### config.mk
export PLATFORM = asap7
export DESIGN_NAME = axi_burst_addr_gen
export DESIGN_NICKNAME = d
export VERILOG_FILES = /design/src/rtl/axi_burst_addr_gen.sv
export SDC_FILE = /design/constraint.sdc
export NUM_CORES = 1
export LEC_CHECK = 0
export ABC_AREA = 1
export BUFFER_PORTS_ARGS = -buffer_cell BUFx2_ASAP7_75t_R
export CORE_MARGIN = 3
export CORE_UTILIZATION = 35
export CORNER = BC
export DETAILED_ROUTE_END_ITERATION = 10
export PLACE_DENSITY = 0.62
export SETUP_SLACK_MARGIN = 5.0
export SLEW_MARGIN = 20
export SYNTH_ARGS = -nofsm -noshare
export SYNTH_HDL_FRONTEND = slang
export SYNTH_SLANG_ARGS = --single-unit
### constraint.sdc
# times in ps, capacitances in fF
create_clock -name ACLK -period 1280 [get_ports ACLK]
set_clock_uncertainty 5 [all_clocks]
set_input_delay 0 -clock ACLK [delete_from_list [all_inputs] [get_ports ACLK]]
set_output_delay 0 -clock ACLK [all_outputs]
set_load 5 [all_outputs]
### src/rtl/axi_burst_addr_gen.sv
// axi_burst_addr_gen: AXI4 burst address generator (FIXED/INCR/WRAP).
// Accepts one AW/AR-style command and emits one beat descriptor per transfer
// (address, byte strobe, index, LAST, ID). Illegal commands are rejected with
// a one-cycle cmd_err pulse and emit no beats.
// Optional build macro: AXI_BURST_4K_CHECK_EN -- when defined, an INCR burst
// whose last byte lies past the 4 KiB page of its start address is rejected.
module axi_burst_addr_gen #(
  parameter int unsigned ADDR_WIDTH = 32,
  parameter int unsigned DATA_WIDTH = 32,
  parameter int unsigned STRB_WIDTH = DATA_WIDTH / 8,
  parameter int unsigned ID_WIDTH   = 8
) (
  input  logic                  ACLK,
  input  logic                  ARESETn,
  // command channel
  input  logic                  cmd_valid,
  output logic                  cmd_ready,
  input  logic [ADDR_WIDTH-1:0] cmd_addr,
  input  logic [7:0]            cmd_len,
  input  logic [2:0]            cmd_size,
  input  logic [1:0]            cmd_burst,
  input  logic [ID_WIDTH-1:0]   cmd_id,
  // beat descriptor channel
  output logic                  beat_valid,
  input  logic                  beat_ready,
  output logic [ADDR_WIDTH-1:0] beat_addr,
  output logic [STRB_WIDTH-1:0] beat_strb,
  output logic [7:0]            beat_idx,
  output logic                  beat_last,
  output logic [ID_WIDTH-1:0]   beat_id,
  // rejection report
  output logic                  cmd_err,
  output logic [ID_WIDTH-1:0]   err_id
);

  localparam logic [1:0] BURST_FIXED = 2'd0;
  localparam logic [1:0] BURST_INCR  = 2'd1;
  localparam logic [1:0] BURST_WRAP  = 2'd2;
  localparam logic [1:0] BURST_RSVD  = 2'd3;

  localparam logic [STRB_WIDTH:0] LANE_ONE = (STRB_WIDTH + 1)'(1);

`ifdef AXI_BURST_4K_CHECK_EN
  localparam int unsigned PAGE_BYTES = 4096;
`endif

  typedef enum logic [1:0] {
    ST_IDLE  = 2'd0,
    ST_BURST = 2'd1,
    ST_ERR   = 2'd2
  } state_e;

  state_e                 state_q;

  // latched command context
  logic [1:0]             burst_q;
  logic [2:0]             size_q;
  logic [7:0]             len_q;
  logic [ADDR_WIDTH-1:0]  wrap_lo_q;
  logic [ADDR_WIDTH-1:0]  wrap_hi_q;

  // registered outputs
  logic                   beat_valid_q;
  logic [ADDR_WIDTH-1:0]  beat_addr_q;
  logic [STRB_WIDTH-1:0]  beat_strb_q;
  logic [7:0]             beat_idx_q;
  logic                   beat_last_q;
  logic [ID_WIDTH-1:0]    beat_id_q;
  logic                   cmd_err_q;
  logic [ID_WIDTH-1:0]    err_id_q;

  // command decode
  logic [31:0]            cmd_bytes_c;
  logic [31:0]            cmd_total_c;
  logic                   cmd_illegal_c;
  logic [ADDR_WIDTH-1:0]  cmd_wrap_lo_c;
  logic [ADDR_WIDTH-1:0]  cmd_wrap_hi_c;
  logic [STRB_WIDTH-1:0]  cmd_strb_c;

  // next-beat datapath
  logic [31:0]            cur_bytes_c;
  logic [ADDR_WIDTH-1:0]  step_addr_c;
  logic [ADDR_WIDTH-1:0]  beat_addr_d;
  logic [STRB_WIDTH-1:0]  beat_strb_d;
  logic [7:0]             beat_idx_d;

  // Active lanes run from the address offset within the bus word up to the
  // end of the size-aligned transfer containing that address.
  function automatic logic [STRB_WIDTH-1:0] calc_strb(
    input logic [ADDR_WIDTH-1:0] addr,
    input logic [2:0]            size
  );
    logic [31:0]           nbytes;
    logic [31:0]           lo;
    logic [31:0]           hi;
    logic [ADDR_WIDTH-1:0] lane_mask;
    logic [ADDR_WIDTH-1:0] aligned;
    logic [STRB_WIDTH:0]   upto;
    logic [STRB_WIDTH:0]   below;
    nbytes    = 32'd1 << size;
    lane_mask = ADDR_WIDTH'(STRB_WIDTH - 1);
    aligned   = addr & ~ADDR_WIDTH'(nbytes - 32'd1);
    lo        = 32'(addr & lane_mask);
    hi        = 32'(aligned & lane_mask) + nbytes - 32'd1;
    upto      = (LANE_ONE << (hi + 32'd1)) - LANE_ONE;
    below     = (LANE_ONE << lo) - LANE_ONE;
    return STRB_WIDTH'(upto & ~below);
  endfunction

  // Decode the offered command: legality, wrap window and first strobe.
  always_comb begin
    cmd_bytes_c   = 32'd1 << cmd_size;
    cmd_total_c   = (32'(cmd_len) + 32'd1) << cmd_size;
    cmd_illegal_c = 1'b0;
    if (cmd_bytes_c > STRB_WIDTH) begin
      cmd_illegal_c = 1'b1;
    end
    if (cmd_burst == BURST_RSVD) begin
      cmd_illegal_c = 1'b1;
    end
    if (cmd_burst == BURST_WRAP) begin
      if (!((cmd_len == 8'd1) || (cmd_len == 8'd3) ||
            (cmd_len == 8'd7) || (cmd_len == 8'd15))) begin
        cmd_illegal_c = 1'b1;
      end
      if ((cmd_addr & ADDR_WIDTH'(cmd_bytes_c - 32'd1)) != '0) begin
        cmd_illegal_c = 1'b1;
      end
    end
    if ((cmd_burst == BURST_FIXED) && (cmd_len > 8'd15)) begin
      cmd_illegal_c = 1'b1;
    end
`ifdef AXI_BURST_4K_CHECK_EN
    // last byte offset relative to the start page; beyond the page -> reject
    if (cmd_burst == BURST_INCR) begin
      if (((32'(cmd_addr & ADDR_WIDTH'(PAGE_BYTES - 1)) & ~(cmd_bytes_c - 32'd1))
           + cmd_total_c - 32'd1) >= PAGE_BYTES) begin
        cmd_illegal_c = 1'b1;
      end
    end
`endif
    cmd_wrap_lo_c = cmd_addr & ~ADDR_WIDTH'(cmd_total_c - 32'd1);
    cmd_wrap_hi_c = cmd_wrap_lo_c + ADDR_WIDTH'(cmd_total_c);
    cmd_strb_c    = calc_strb(cmd_addr, cmd_size);
  end

  // Compute the descriptor of the beat following the current one.
  always_comb begin
    cur_bytes_c = 32'd1 << size_q;
    step_addr_c = (beat_addr_q & ~ADDR_WIDTH'(cur_bytes_c - 32'd1))
                  + ADDR_WIDTH'(cur_bytes_c);
    beat_addr_d = step_addr_c;
    case (burst_q)
      BURST_FIXED: beat_addr_d = beat_addr_q;
      BURST_WRAP:  beat_addr_d = (step_addr_c == wrap_hi_q) ? wrap_lo_q : step_addr_c;
      default:     beat_addr_d = step_addr_c;
    endcase
    beat_strb_d = calc_strb(beat_addr_d, size_q);
    beat_idx_d  = beat_idx_q + 8'd1;
  end

  // Control FSM with registered command context and beat outputs.
  always_ff @(posedge ACLK) begin
    if (!ARESETn) begin
      state_q      <= ST_IDLE;
      burst_q      <= 2'd0;
      size_q       <= 3'd0;
      len_q        <= 8'd0;
      wrap_lo_q    <= '0;
      wrap_hi_q    <= '0;
      beat_valid_q <= 1'b0;
      beat_addr_q  <= '0;
      beat_strb_q  <= '0;
      beat_idx_q   <= 8'd0;
      beat_last_q  <= 1'b0;
      beat_id_q    <= '0;
      cmd_err_q    <= 1'b0;
      err_id_q     <= '0;
    end else begin
      case (state_q)
        ST_IDLE: begin
          cmd_err_q <= 1'b0;
          if (cmd_valid) begin
            if (cmd_illegal_c) begin
              state_q   <= ST_ERR;
              cmd_err_q <= 1'b1;
              err_id_q  <= cmd_id;
            end else begin
              state_q      <= ST_BURST;
              burst_q      <= cmd_burst;
              size_q       <= cmd_size;
              len_q        <= cmd_len;
              wrap_lo_q    <= cmd_wrap_lo_c;
              wrap_hi_q    <= cmd_wrap_hi_c;
              beat_valid_q <= 1'b1;
              beat_addr_q  <= cmd_addr;
              beat_strb_q  <= cmd_strb_c;
              beat_idx_q   <= 8'd0;
              beat_last_q  <= (cmd_len == 8'd0);
              beat_id_q    <= cmd_id;
            end
          end
        end
        ST_BURST: begin
          if (beat_ready) begin
            if (beat_last_q) begin
              state_q      <= ST_IDLE;
              beat_valid_q <= 1'b0;
              beat_last_q  <= 1'b0;
            end else begin
              beat_addr_q <= beat_addr_d;
              beat_strb_q <= beat_strb_d;
              beat_idx_q  <= beat_idx_d;
              beat_last_q <= (beat_idx_d == len_q);
            end
          end
        end
        ST_ERR: begin
          state_q   <= ST_IDLE;
          cmd_err_q <= 1'b0;
        end
        default: begin
          state_q      <= ST_IDLE;
          beat_valid_q <= 1'b0;
          beat_last_q  <= 1'b0;
          cmd_err_q    <= 1'b0;
        end
      endcase
    end
  end

  assign cmd_ready  = (state_q == ST_IDLE) & ARESETn;
  assign beat_valid = beat_valid_q;
  assign beat_addr  = beat_addr_q;
  assign beat_strb  = beat_strb_q;
  assign beat_idx   = beat_idx_q;
  assign beat_last  = beat_last_q;
  assign beat_id    = beat_id_q;
  assign cmd_err    = cmd_err_q;
  assign err_id     = err_id_q;

endmodule

Word level (Yosys, flattened, before mapping)
Cells that the tools add are included.
{"block": "word_totals", "register_bits": 142, "in_bits": 57, "elab_cells": 128}
{"block": "classes", "add_sub_neg": 17, "order_cmp": 2, "n_eq_ne": 16, "shift": 7, "muxes": 41, "bitwise": 15, "n_reduce_logical": 16}
{"cell": "32-bit two-way mux", "n": 5}
{"cell": "32-bit by 1-bit subtractor with 32-bit output (second input constant)", "n": 5}
{"cell": "32-bit case mux with 2 select lines", "n": 2}
{"cell": "32-bit bitwise AND", "n": 3}
{"cell": "2-bit by 32-bit adder with 32-bit output", "n": 2}
{"cell": "32-bit by 1-bit adder with 32-bit output (second input constant)", "n": 2}
{"cell": "32-bit adder", "n": 2}
{"cell": "32-bit inverter", "n": 2}
{"cell": "1-bit by 3-bit left shift with 32-bit output (first input constant)", "n": 2}
{"cell": "1-bit by 32-bit left shift with 4-bit output (first input constant)", "n": 2}
{"cell": "32-bit equality test", "n": 1}
{"cell": "32-bit by 3-bit > comparator with 1-bit output (second input constant)", "n": 1}
{"cell": "8-bit two-way mux", "n": 4}
{"cell": "32-bit nonzero test", "n": 1}
{"cell": "9-bit by 3-bit left shift with 32-bit output", "n": 1}
{"cell": "1-bit two-way mux", "n": 16}
{"cell": "4-bit two-way mux", "n": 4}
{"cell": "8-bit case mux with 2 select lines", "n": 1}
{"cell": "4-bit by 1-bit subtractor with 4-bit output (second input constant)", "n": 4}
{"cell": "2-bit inequality test (second input constant)", "n": 5}
{"cell": "5-bit AND reduction", "n": 2}
{"cell": "8-bit by 1-bit adder with 9-bit output (second input constant)", "n": 1}
{"cell": "3-bit AND reduction", "n": 3}
{"cell": "8-bit by 1-bit adder with 8-bit output (second input constant)", "n": 1}
{"cell": "other kinds (26)", "n": 42}

Logic depth before layout (Yosys ltp)
Gate-level depths: netlist of the first run.
{"block": "logic_depth", "word_depth": 18, "mapped_depth": 27}

Worst setup path after synthesis of the first run
Ideal clock, no wire load.
{"block": "synth_path", "path_type": "reg2reg", "startpoint": "register size_q[2]", "endpoint": "register beat_addr_q[25], in the netlist beat_addr[25]", "setup_ps": 14.0, "arrival_ps": 435.9, "required_ps": 1261.0, "setup_slack_ps": 825.2, "stages_incl_launch_ff": 23, "path_buffers": 2, "cell_sequence": "DFFHQNx1 -> AND3x1 -> NAND2x1 -> FAx1 -> NAND2x1 -> OAI21x1 -> NAND2x2 -> AOI21x1 -> NAND2x2 -> XOR2x2 -> XOR2x1 -> NOR2x1 -> NAND2x1 -> NOR2x2 -> NAND2x2 -> NOR2x2 -> INVx2 -> BUFx6f -> BUFx12f -> NAND2x1 -> AO21x1 -> AO221x1 -> AOI21x1"}
{"block": "synth_between", "elab_chain_cells": 11}
{"item": "from (decl)", "line": "57", "source": "logic [2:0] size_q;"}
{"item": "from (signal assigned)", "line": "191", "source": "size_q <= cmd_size;"}
{"item": "1-bit by 3-bit left shift with 32-bit output (*)", "line": "149", "source": "cur_bytes_c = 32'd1 << size_q;"}
{"item": "32-bit by 1-bit subtractor with 32-bit output"}
{"item": "32-bit inverter"}
{"item": "32-bit bitwise AND", "line": "150", "source": "step_addr_c = (beat_addr_q & ~ADDR_WIDTH'(cur_bytes_c - 32'd1))"}
{"item": "32-bit adder (*)", "line": "151", "source": "+ ADDR_WIDTH'(cur_bytes_c);"}
{"item": "32-bit equality test", "line": "155", "source": "BURST_WRAP: beat_addr_d = (step_addr_c == wrap_hi_q) ? wrap_lo_q : step_addr_c;"}
{"item": "32-bit two-way mux", "line": "155"}
{"item": "32-bit case mux with 2 select lines (*)", "line": "153", "source": "case (burst_q)"}
{"item": "32-bit two-way mux (*)", "line": "206", "source": "if (beat_last_q) begin"}
{"item": "32-bit two-way mux (*)", "line": "205", "source": "if (beat_ready) begin"}
{"item": "32-bit case mux with 2 select lines (*)", "line": "180", "source": "case (state_q)"}
{"item": "to (signal assigned)", "line": "196", "source": "beat_addr_q <= cmd_addr;"}
{"item": "to (signal assigned)", "line": "211", "source": "beat_addr_q <= beat_addr_d;"}
{"item": "to (decl)", "line": "64", "source": "logic [ADDR_WIDTH-1:0] beat_addr_q;"}
Mark *: on every way between the ends. The rest lies on a longest branch, timed or not. The select of a mux whose other input is x is not followed.
A chain may end at the register's enable or synchronous reset.

Worst setup path after layout of the first run
{"block": "layout_path", "startpoint": "register size_q[1]", "endpoint": "register beat_addr_q[11], in the netlist beat_addr[11]"}
The elaborated chain is that of the path after synthesis.

==> metrics.md, run 1 <==
| Metric | Value |
|---|---|
| Cell area power density | `3120 mW/mm^2` |
| Die W | `28.7 um` |
| Req. time, crit path | `1324 ps` |
| WP buf/inv | `1` |
| Post-route antenna net violation count | `0` |
| Type of the worst min-delay path | `primary input to flip-flop` |
| Via count | `15300` |
| Worst-Margin Slew | `202 ps` |
| Synth warn | `1` |
| Synthesized area | `181 um^2` |
| Max-cap viol count | `0` |
| N_diodes | `0` |
| Final Hold Viols | `0` |
| Net Sw Power | `221 uW` |
| Comb pwr share | `32.1%` |
| Clk pwr share | `38.6%` |
| GRT Overall Usage | `7.46%` |
| Reg-to-Reg Start | `size_q[1]` |
| GRT Residual Overflow | `0` |
| Synth top area share | `22.9%` |
| Later-pin clock latency in the skew report | `62 ps` |
| DP HPWL | `3770 um` |
| Core area | `508 um^2` |
| Post-synth ARST share | `0%` |
| Synth area leader | `DFFHQNx1` |
| Die Y-Extent | `28.7 um` |
| CTS tree | `built` |
| Syn Nets | `1681` |
| Setup violators final | `0` |
| Fillers | `2565` |
| RSZ-0062 raised after global routing | `no` |
| Pint | `449 uW` |
| Clk root buf | `BUFx8` |
| Area added between synthesis and finish | `18.9%` |
| Largest net degree at the start of global routing | `71` |
| Yosys reg bits | `142` |
| Cells after DPL | `1839` |
| Crit-path cells | `AND3x1, NAND2x1, FAx1, NAND2x1, OAI21x1, NAND2x2, AOI21x1, NAND2x2, XOR2x2, XOR2x1, NOR2x1, NAND2x1, NOR2x2, NAND2x2, NOR2x2, INVx2, AND2x2, OA21x2, OA21x2, OA21x2` |
| Worst setup path startpoint | `size_q[1]` |
| Slowest stage delay, CP | `78 ps` |
| Routed vias/inst | `7.22` |
| Worst Hold Launch | `cmd_addr[28]` |
| Initial core utilization | `35.6%` |
| Setup crit start kind | `flip-flop` |
| CP Class | `flip-flop to flip-flop` |
| Slew headroom | `36.8%` |
| Worst vdd rail ir drop | `1.46 mV` |
| LEAKAGE | `0.143 uW` |
| Mean Syn Cell Area | `0.111 um^2` |
| PortBufs | `120` |
| Synth unique cells | `45` |
| DIE AREA | `825 um^2` |
| Clk pin slew, worst setup/hold paths | `11 ps` |
| Ys flop type | `DFFHQNx1` |
| Post-route DRC | `0` |
| Net Sw Frac | `33.0%` |
| Max Clk Rate | `1.70 GHz` |
| Top post-synthesis cells by area | `DFFHQNx1, NAND2x1, OA21x2` |
| Period minus WS final | `588 ps` |
| Final wirelength | `5180 um` |
| First-pass GRT wire length | `7830 um` |
| FP Rows | `83` |
| Sequential Power Share | `29.3%` |
| Final slew viol count | `0` |
| Layout Cells excl Fill | `2117` |
| Vias in the first global route | `14000` |
| Avg WL per Cell | `2.45 um` |
| CTS buffer count | `17` |
| Critical-path top delay cell | `INVx2` |
| Clock Path Buffers | `2` |
| Pre-Repair DR Iteration Count | `6` |
| Fin crit share | `46.0%` |
| Dpl cell area | `189 um^2` |
| I/O Pins | `121` |
| Kind of end point of the critical path | `flip-flop` |
| Maximum net fanout on the critical path | `29` |
| H-Tree Level Count | `4` |
| Crit path arrival time | `633 ps` |
| Final net count | `1997` |
| Sequential area share after synthesis | `22.9%` |
| Worst path top cell family by delay | `simple AND/OR/NAND/NOR gates` |
| Final hold slack | `3.42 ps` |
| Syn Inst Count | `1622` |
| Status | `finished, final reports clean` |
| GPL Wtd Cong | `0.575` |
| CTS sink cnt | `142` |
| Ratio of cells with drive above 1 in the final layout | `38.6%` |
| Post-CTS setup buffers | `0` |
| Post-route cell area | `215 um^2` |
| Initial detailed-routing violation count | `334` |
| Total negative slack | `0 ps` |
==> Yosys cell counts (all sizes together), types with 32 or more instances <==
| cell | number |
|---|---|
| INV | 249 |
| NAND2 | 217 |
| OA21 | 156 |
| DFFHQN | 142 |
| NOR2 | 137 |
| AOI21 | 127 |
| AO21 | 115 |
| BUF | 75 |
| AND3 | 72 |
| OAI21 | 71 |
| XOR2 | 51 |
| AND2 | 49 |
| OA211 | 32 |
==> area by class of cell <==
class	count	area (um^2)	area share (%)
clock inverter	8	0.714	0.332
multi-input combinational	1156	122	56.9
clock buffer	24	7.39	3.44
sequential	142	41.4	19.3
inverter	249	11.1	5.16
timing repair buffer	372	27.2	12.7
tap	166	4.84	2.25
==> cell families after synthesis <==
| family | after synthesis | share of synthesized area [%] |
|---|---|---|
| and+or+nand+nor | 555 | 29.6 |
| AOI/OAI and AO/OA | 527 | 31.4 |
| buffers and inverters | 324 | 9.43 |
| DFF | 142 | 22.9 |
| xor gates and xnor gates | 71 | 6.32 |
| adders and majority gates | 3 | 0.298 |
==> tightest hold or removal path, delay by kind of cell <==
kind / cells / cell delay, ps
buf+inv: 4 / 49
compound gates: 2 / 30
==> cells in the final DEF, fill, tap and decap left out, types with 8 or more instances in the layout <==
master	synthesis	final
BUFx2	67	367
INVx1	240	238
NAND2x1	209	209
OA21x2	156	156
DFFHQNx1	142	142
NOR2x1	128	128
AOI21x1	127	127
AO21x1	115	115
OAI21x1	71	71
AND3x1	70	70
XOR2x2	49	49
AND2x2	48	48
OA211x2	32	32
NAND3x1	28	28
XNOR2x2	19	19
BUFx16f	0	16
AND4x1	15	15
AO221x1	14	14
NOR3x1	11	11
INVx2	7	9
NOR2x2	9	9
OR2x2	9	9
NAND2x2	8	8
==> metal layers <==
layer,track usage [%],part of all wire [%],wire (um)
M2,16.9,39,2000
M3,14.9,48,2460
M4,2.77,11,579
M5,1.58,2.7,142
M6,0,0,0
M7,0,0,0
==> path summary, 6_finish.rpt <==
kind                                       to  slack (ps)  cells past startpoint
worst min-delay path            beat_addr[28]           3                      6
worst min register to register   wrap_hi_q[3]          34                      1
worst max register to register  beat_addr[11]         692                     20
worst max-delay path            beat_addr[11]         692                     20
==> metrics by stage <==
step / power [uW] / utilization, % / setup slack [ps]
after global routing: 687 / 42.3 / 679
after CTS: 671 / 42.3 / 702
after global placement: 398 / 37.2 / 709
after floorplan: 365 / - / 825
after detailed placement: 399 / 37.2 / 702
final: 670 / 42.3 / 692
==> flip-flops by register name (all words and copies together) (netlist names), 4 cells and up <==
name,cells
beat_addr,32
wrap_hi_q,32
wrap_lo_q,32
beat_id,8
beat_idx,8
err_id,8
len_q,8
beat_strb,4
==> power groups by stage <==
stage	combinational, uW	clock (uW)	sequential (uW)
finish	215	258	196
global route	225	266	197
CTS	215	260	196
detailed placement	198	0	201
global placement	197	0	201
floorplan	166	0	199
==> what timing repair did <==
item | CTS | global route
hold endpoints to repair | 131 | 0
resized for setup | 0 | 0
hold buffers | 246 | 0
No activity file was read; power rests on OpenSTA's default activity.
==> inputs of run 2 (changes only) <==
Settings changed: ABC_AREA 1 to 0.
Clock period 1280 ps to 586 ps, I/O delays scaled along.
==> metrics.md, run 2 <==
| Metric | Value |
|---|---|
| Status | `finished, final reports clean` |
| Synth area leader | `DFFHQNx1` |
| Layout Cells excl Fill | `1863` |
| Net Sw Power | `339 uW` |
| CTS buffer count | `17` |
| Syn Nets | `1464` |
| Via count | `14800` |
| Fin crit share | `91.7%` |
| Grt M2 use | `17.4%` |
| Req. time, crit path | `627 ps` |
| Core area | `471 um^2` |
| Maximum net fanout on the critical path | `16` |
| Area share of fa/ha/maj cells after synthesis | `0.480%` |
| Comb pwr share | `23.0%` |
| Synthesized area | `167 um^2` |
| N_diodes | `0` |
| Clock Path Buffers | `2` |
| CTS Hold Buffers Added | `225` |
| Vias in the first global route | `13100` |
| Post-route cell area | `198 um^2` |
| Slew headroom | `42.5%` |
| Simple-gate area share of the yosys netlist | `25.7%` |
| Synth unique cells | `47` |
| DP HPWL | `3640 um` |
| Clk pwr share | `43.7%` |
| Critical-path top delay cell | `AOI211x1` |
| I/O Pins | `121` |
| Total negative slack | `0 ps` |
| Cells after DPL | `1605` |
| Post-CTS setup buffers | `0` |
| Avg WL per Cell | `2.78 um` |
| Top post-synthesis cells by area | `DFFHQNx1, AO21x1, OA211x2` |
| Commonest cells after routing, fill and taps aside | `BUFx2, AO21x1, INVx1, DFFHQNx1, OA211x2` |
| Post-synth ARST share | `0%` |
| Synth warn | `1` |
| Routed vias/inst | `7.93` |
| CTS sink cnt | `142` |
| Busiest grt layer | `M2` |
| WP buf/inv | `2` |
| Worst vdd rail ir drop | `4.47 mV` |
| Initial detailed-routing violation count | `413` |
| PostCTS Resize Cnt | `0` |
| GRT Overall Usage | `7.85%` |
| Net Sw Frac | `28.5%` |
| Clk root buf | `BUFx8` |
| Ys flop type | `DFFHQNx1` |
| GPL Wtd Cong | `0.608` |
| XOR/XNOR share of the synthesized area | `9.51%` |
| Most frequent cells after synthesis | `AO21x1, DFFHQNx1, INVx1, OA211x2, AND2x2` |
| Crit-path cells | `BUFx3, OR2x2, FAx1, INVx2, OA21x2, OR5x1, AO221x1, AOI211x1, AND3x4, OR3x1, AND5x1, AND5x1, NAND3x1, AND2x2, OR4x1, OR2x2, AOI221x1` |
| FP Rows | `80` |
| Max-cap viol count | `0` |
| Dpl cell area | `175 um^2` |
| Setup violators final | `0` |
| Sequential area share after synthesis | `24.8%` |
| Area added between synthesis and finish | `18.7%` |
| Final wirelength | `5190 um` |
| Compound-cell area share of the yosys netlist | `30.9%` |
| M3 Track Usage GR | `15.8%` |
| Mean Syn Cell Area | `0.119 um^2` |
| RSZ-0062 raised after global routing | `no` |
| DIE AREA | `776 um^2` |
| Type of the worst min-delay path | `primary input to flip-flop` |
| GRT Residual Overflow | `0` |
| Worst-Margin Slew | `184 ps` |
| H-Tree Level Count | `4` |
| Later-pin clock latency in the skew report | `66 ps` |
| Final slew viol count | `0` |
| Sequential Power Share | `33.2%` |
| Cell area power density | `6010 mW/mm^2` |
| Kind of end point of the critical path | `flip-flop` |
| Die Y-Extent | `27.9 um` |
| PortBufs | `120` |
| CTS tree | `built` |
| Final Hold Viols | `0` |
| LEAKAGE | `0.138 uW` |
| Syn Inst Count | `1405` |
| M4 Use GR | `3.11%` |
| Yosys reg bits | `142` |
| Final net count | `1749` |
| Die W | `27.9 um` |
| Synth top area share | `24.8%` |
| Most common cell after layout, fill and taps aside | `BUFx2` |
| Finished Core Util | `42.1%` |
| Clk pin slew, worst setup/hold paths | `10 ps` |
| Post-route DRC | `0` |
| First-pass GRT wire length | `7640 um` |
| CP Class | `flip-flop to flip-flop` |
| Period minus WS final | `537 ps` |
| Count leader, synth | `AO21x1` |
| Main combinational cell family by area after synthesis | `compound AO/OA/AOI/OAI gates` |
| Setup crit start kind | `flip-flop` |
| Post-route antenna net violation count | `0` |
| Largest net degree at the start of global routing | `75` |
| Slowest stage delay, CP | `44 ps` |
| Pre-Repair DR Iteration Count | `4` |
| Pint | `853 uW` |
| Ratio of cells with drive above 1 in the final layout | `49.1%` |
| Worst path top cell family by delay | `simple AND/OR/NAND/NOR gates` |
| Max Clk Rate | `1.86 GHz` |
| Crit path arrival time | `579 ps` |
| Initial core utilization | `35.5%` |
## run 2: changes by cell type in the layout (fill, tap and decap cells not counted), sizes merged, moves of 30 or more
cell	change
OA21	-102
OR2	+46
XNOR2	+47
OA211	+69
AO21	+30
AND2	+46
NOR2	-87
NAND2	-152
INV	-103
OAI21	-58
OR3	+43
AO32	+33
AOI21	-104
## run 2: worst register-to-register path, delay by kind of cell, from the launching register on
kind,cells,stage delay [ps]
AO/OA/AOI/OAI,4,110
adder cells (fa/ha/maj),1,27
buffers and inverters,2,38
flip-flops,1,40
AND/OR/NAND/NOR,10,304
## run 2: power groups by stage
stage | sequential (uW) | clock, uW | combinational (uW)
global placement | 407 | 0 | 241
finish | 396 | 522 | 275
CTS | 397 | 521 | 273
global route | 397 | 537 | 285
floorplan | 404 | 0 | 202
detailed placement | 407 | 0 | 242
## run 2: area by class of cell
| type | count | area (um^2) |
|---|---|---|
| Fill cell | 2309 | 273 |
| Tap cell | 160 | 4.67 |
| Timing Repair Buffer | 367 | 27.1 |
| Inverter | 146 | 6.44 |
| Sequential cell | 142 | 41.4 |
| Clock inverter | 8 | 0.816 |
| Clock buffer | 24 | 6.63 |
| Multi-Input combinational cell | 1016 | 111 |
## run 2: worst paths after layout
kind,slack (ps),startpoint,to,depth (start not counted)
setup / recovery,49,size_q[0],beat_strb[0],17
hold / removal,2,cmd_addr[24],beat_addr[24],6
setup reg to reg,49,size_q[0],beat_strb[0],17
hold reg to reg,38,wrap_hi_q[20],wrap_hi_q[20],1
## run 2: cells by family (layout without fill, tap and decap cells)
logic type	count (synthesis)	after routing
AO/OA/AOI/OAI	453	453
buffers and inverters	247	545
adder cells (fa/ha/maj)	5	5
XOR/XNOR	99	99
flip-flops	142	142
AND/OR/NAND/NOR	459	459
## run 2: per-stage QoR
step | power [uW] | hold WS, ps | setup slack [ps]
6_report | 1190 | 1.50 | 48.9
5_1_grt | 1220 | 0.663 | 40.3
4_1_cts | 1190 | 0.139 | 61.3
3_5_place_dp | 649 | 18.8 | 60.5
3_3_place_gp | 648 | 18.9 | 63.7
2_1_floorplan | 607 | 4.56 | 58.1
## run 2: metal layers
metal	wire length, um	share of wire [%]	up-vias
M7	2	0.039	-
M6	0	0	2
M5	166	3.2	2
M4	597	12	137
M3	2510	48	972
M2	1910	37	8119
M1	-	-	5548
==> inputs of run 3 (changes only) <==
Settings changed: RECOVER_POWER set to 100.
==> metrics.md, run 3 (synthesis gave the netlist of run 2 again) <==
| Metric | Value |
|---|---|
| Crit-path cells | `BUFx2, OR2x2, FAx1, INVx2, OA21x2, OR5x1, AO221x1, AOI211x1, AND3x1, OR3x1, AND5x1, AND5x1, NAND3x1, AND2x2, OR4x1, OR2x2, AOI221x1` |
| DP HPWL | `3640 um` |
| CTS sink cnt | `142` |
| Cells after DPL | `1605` |
| LEAKAGE | `0.137 uW` |
| Via count | `14600` |
| Most common cell after layout, fill and taps aside | `BUFx2` |
| Post-route DRC | `0` |
| I/O Pins | `121` |
| Max-cap viol count | `0` |
| Fin crit share | `94.2%` |
| Core area | `471 um^2` |
| Commonest cells after routing, fill and taps aside | `BUFx2, AO21x1, INVx1` |
| Req. time, crit path | `627 ps` |
| Status | `finished, final reports clean` |
| Critical-path top delay cell | `AOI211x1` |
| M3 WL | `2510 um` |
| N_diodes | `0` |
| CTS buffer count | `17` |
| Slew headroom | `33.7%` |
| Later-pin clock latency in the skew report | `66 ps` |
| Total negative slack | `0 ps` |
| First-pass GRT wire length | `7640 um` |
| Worst path top cell family by delay | `simple AND/OR/NAND/NOR gates` |
| Maximum net fanout on the critical path | `16` |
| WP buf/inv | `2` |
| Clk pin slew, worst setup/hold paths | `10 ps` |
| Clock Path Buffers | `2` |
| Post-route antenna net violation count | `0` |
| Area added between synthesis and finish | `18.3%` |
| Setup violators final | `0` |
| Final slew viol count | `0` |
| Post-route cell area | `198 um^2` |
| GRT Overall Usage | `7.85%` |
| Die Y-Extent | `27.9 um` |
| Layout Cells excl Fill | `1863` |
| Largest net degree at the start of global routing | `75` |
| Worst vdd rail ir drop | `4.48 mV` |
| Initial core utilization | `35.5%` |
| Max Clk Rate | `1.81 GHz` |
| Setup crit start kind | `flip-flop` |
| Vias in the first global route | `13100` |
| Clk root buf | `BUFx8` |
| Routed vias/inst | `7.85` |
| H-Tree Level Count | `4` |
| Kind of end point of the critical path | `flip-flop` |
| PostCTS Resize Cnt | `0` |
| Pre-Repair DR Iteration Count | `4` |
| Final Hold Viols | `0` |
| Highest metal used | `M7` |
| DIE AREA | `776 um^2` |
| Crit path arrival time | `593 ps` |
| M4 WL | `616 um` |
| Dpl ws | `60.5 ps` |
| Initial detailed-routing violation count | `370` |
| Post-CTS setup buffers | `0` |
| Ratio of cells with drive above 1 in the final layout | `48.9%` |
| Setup ws final | `33.9 ps` |
| PortBufs | `120` |
| Final wirelength | `5200 um` |
| Final net count | `1749` |
| Finished Core Util | `42.0%` |
| FP Rows | `80` |
| Dpl cell area | `175 um^2` |
| RSZ-0062 raised after global routing | `no` |
| Avg WL per Cell | `2.79 um` |
| Slowest stage delay, CP | `43 ps` |
| CP Class | `flip-flop to flip-flop` |
| Worst-Margin Slew | `212 ps` |
| Die W | `27.9 um` |
| GPL Wtd Cong | `0.608` |
| CTS tree | `built` |
| Type of the worst min-delay path | `primary input to flip-flop` |
| Period minus WS final | `552 ps` |
| CTS Hold Buffers Added | `225` |
| WL M2 | `1900 um` |
| GRT Residual Overflow | `0` |
| Cell area power density | `6030 mW/mm^2` |
==> run 3: worst paths after layout <==
check | from | end | slack (ps) | cells after the start
max reg2reg | size_q[0] | beat_strb[0] | 34 | 17
min | cmd_addr[26] | beat_addr[26] | 1 | 6
max | size_q[0] | beat_strb[0] | 34 | 17
min reg2reg | wrap_hi_q[20] | wrap_hi_q[20] | 38 | 1
==> run 3: tightest hold or removal path, stage by stage <==
cell	delay [ps]
BUFx2	10
BUFx2	12
BUFx2	13
BUFx2	16
OA21x2	17
AO21x1	13
==> run 3: cell type report <==
type,count,area (um^2)
Tap cell,160,4.67
Clock buffer,24,6.63
Timing Repair Buffer,367,26.9
Inverter,146,6.43
Multi-Input combinational cell,1016,111
Clock inverter,8,0.816
Fill cell,2320,273
Sequential cell,142,41.4
==> run 3: per-layer routing <==
metal	vias up	GRT usage (%)
M3	981	15.8
M7	-	0
M4	133	3.11
M5	4	1.73
M1	5548	-
M2	7962	17.4
M6	2	0
==> run 3: through the flow <==
step / total power, uW / hold slack [ps]
finish: 1190 / 1.28
global route: 1220 / 0.663
CTS: 1190 / 0.139
detailed placement: 649 / 18.8
global placement: 648 / 18.9
floorplan: 607 / 4.56
==> run 3: report_power, final <==
| group | internal (uW) | total [uW] | leakage [uW] | switching [uW] |
|---|---|---|---|---|
| logic | 135 | 274 | 0.107 | 139 |
| clock network | 332 | 522 | 0.00724 | 189 |
| registers | 386 | 396 | 0.0233 | 10.6 |
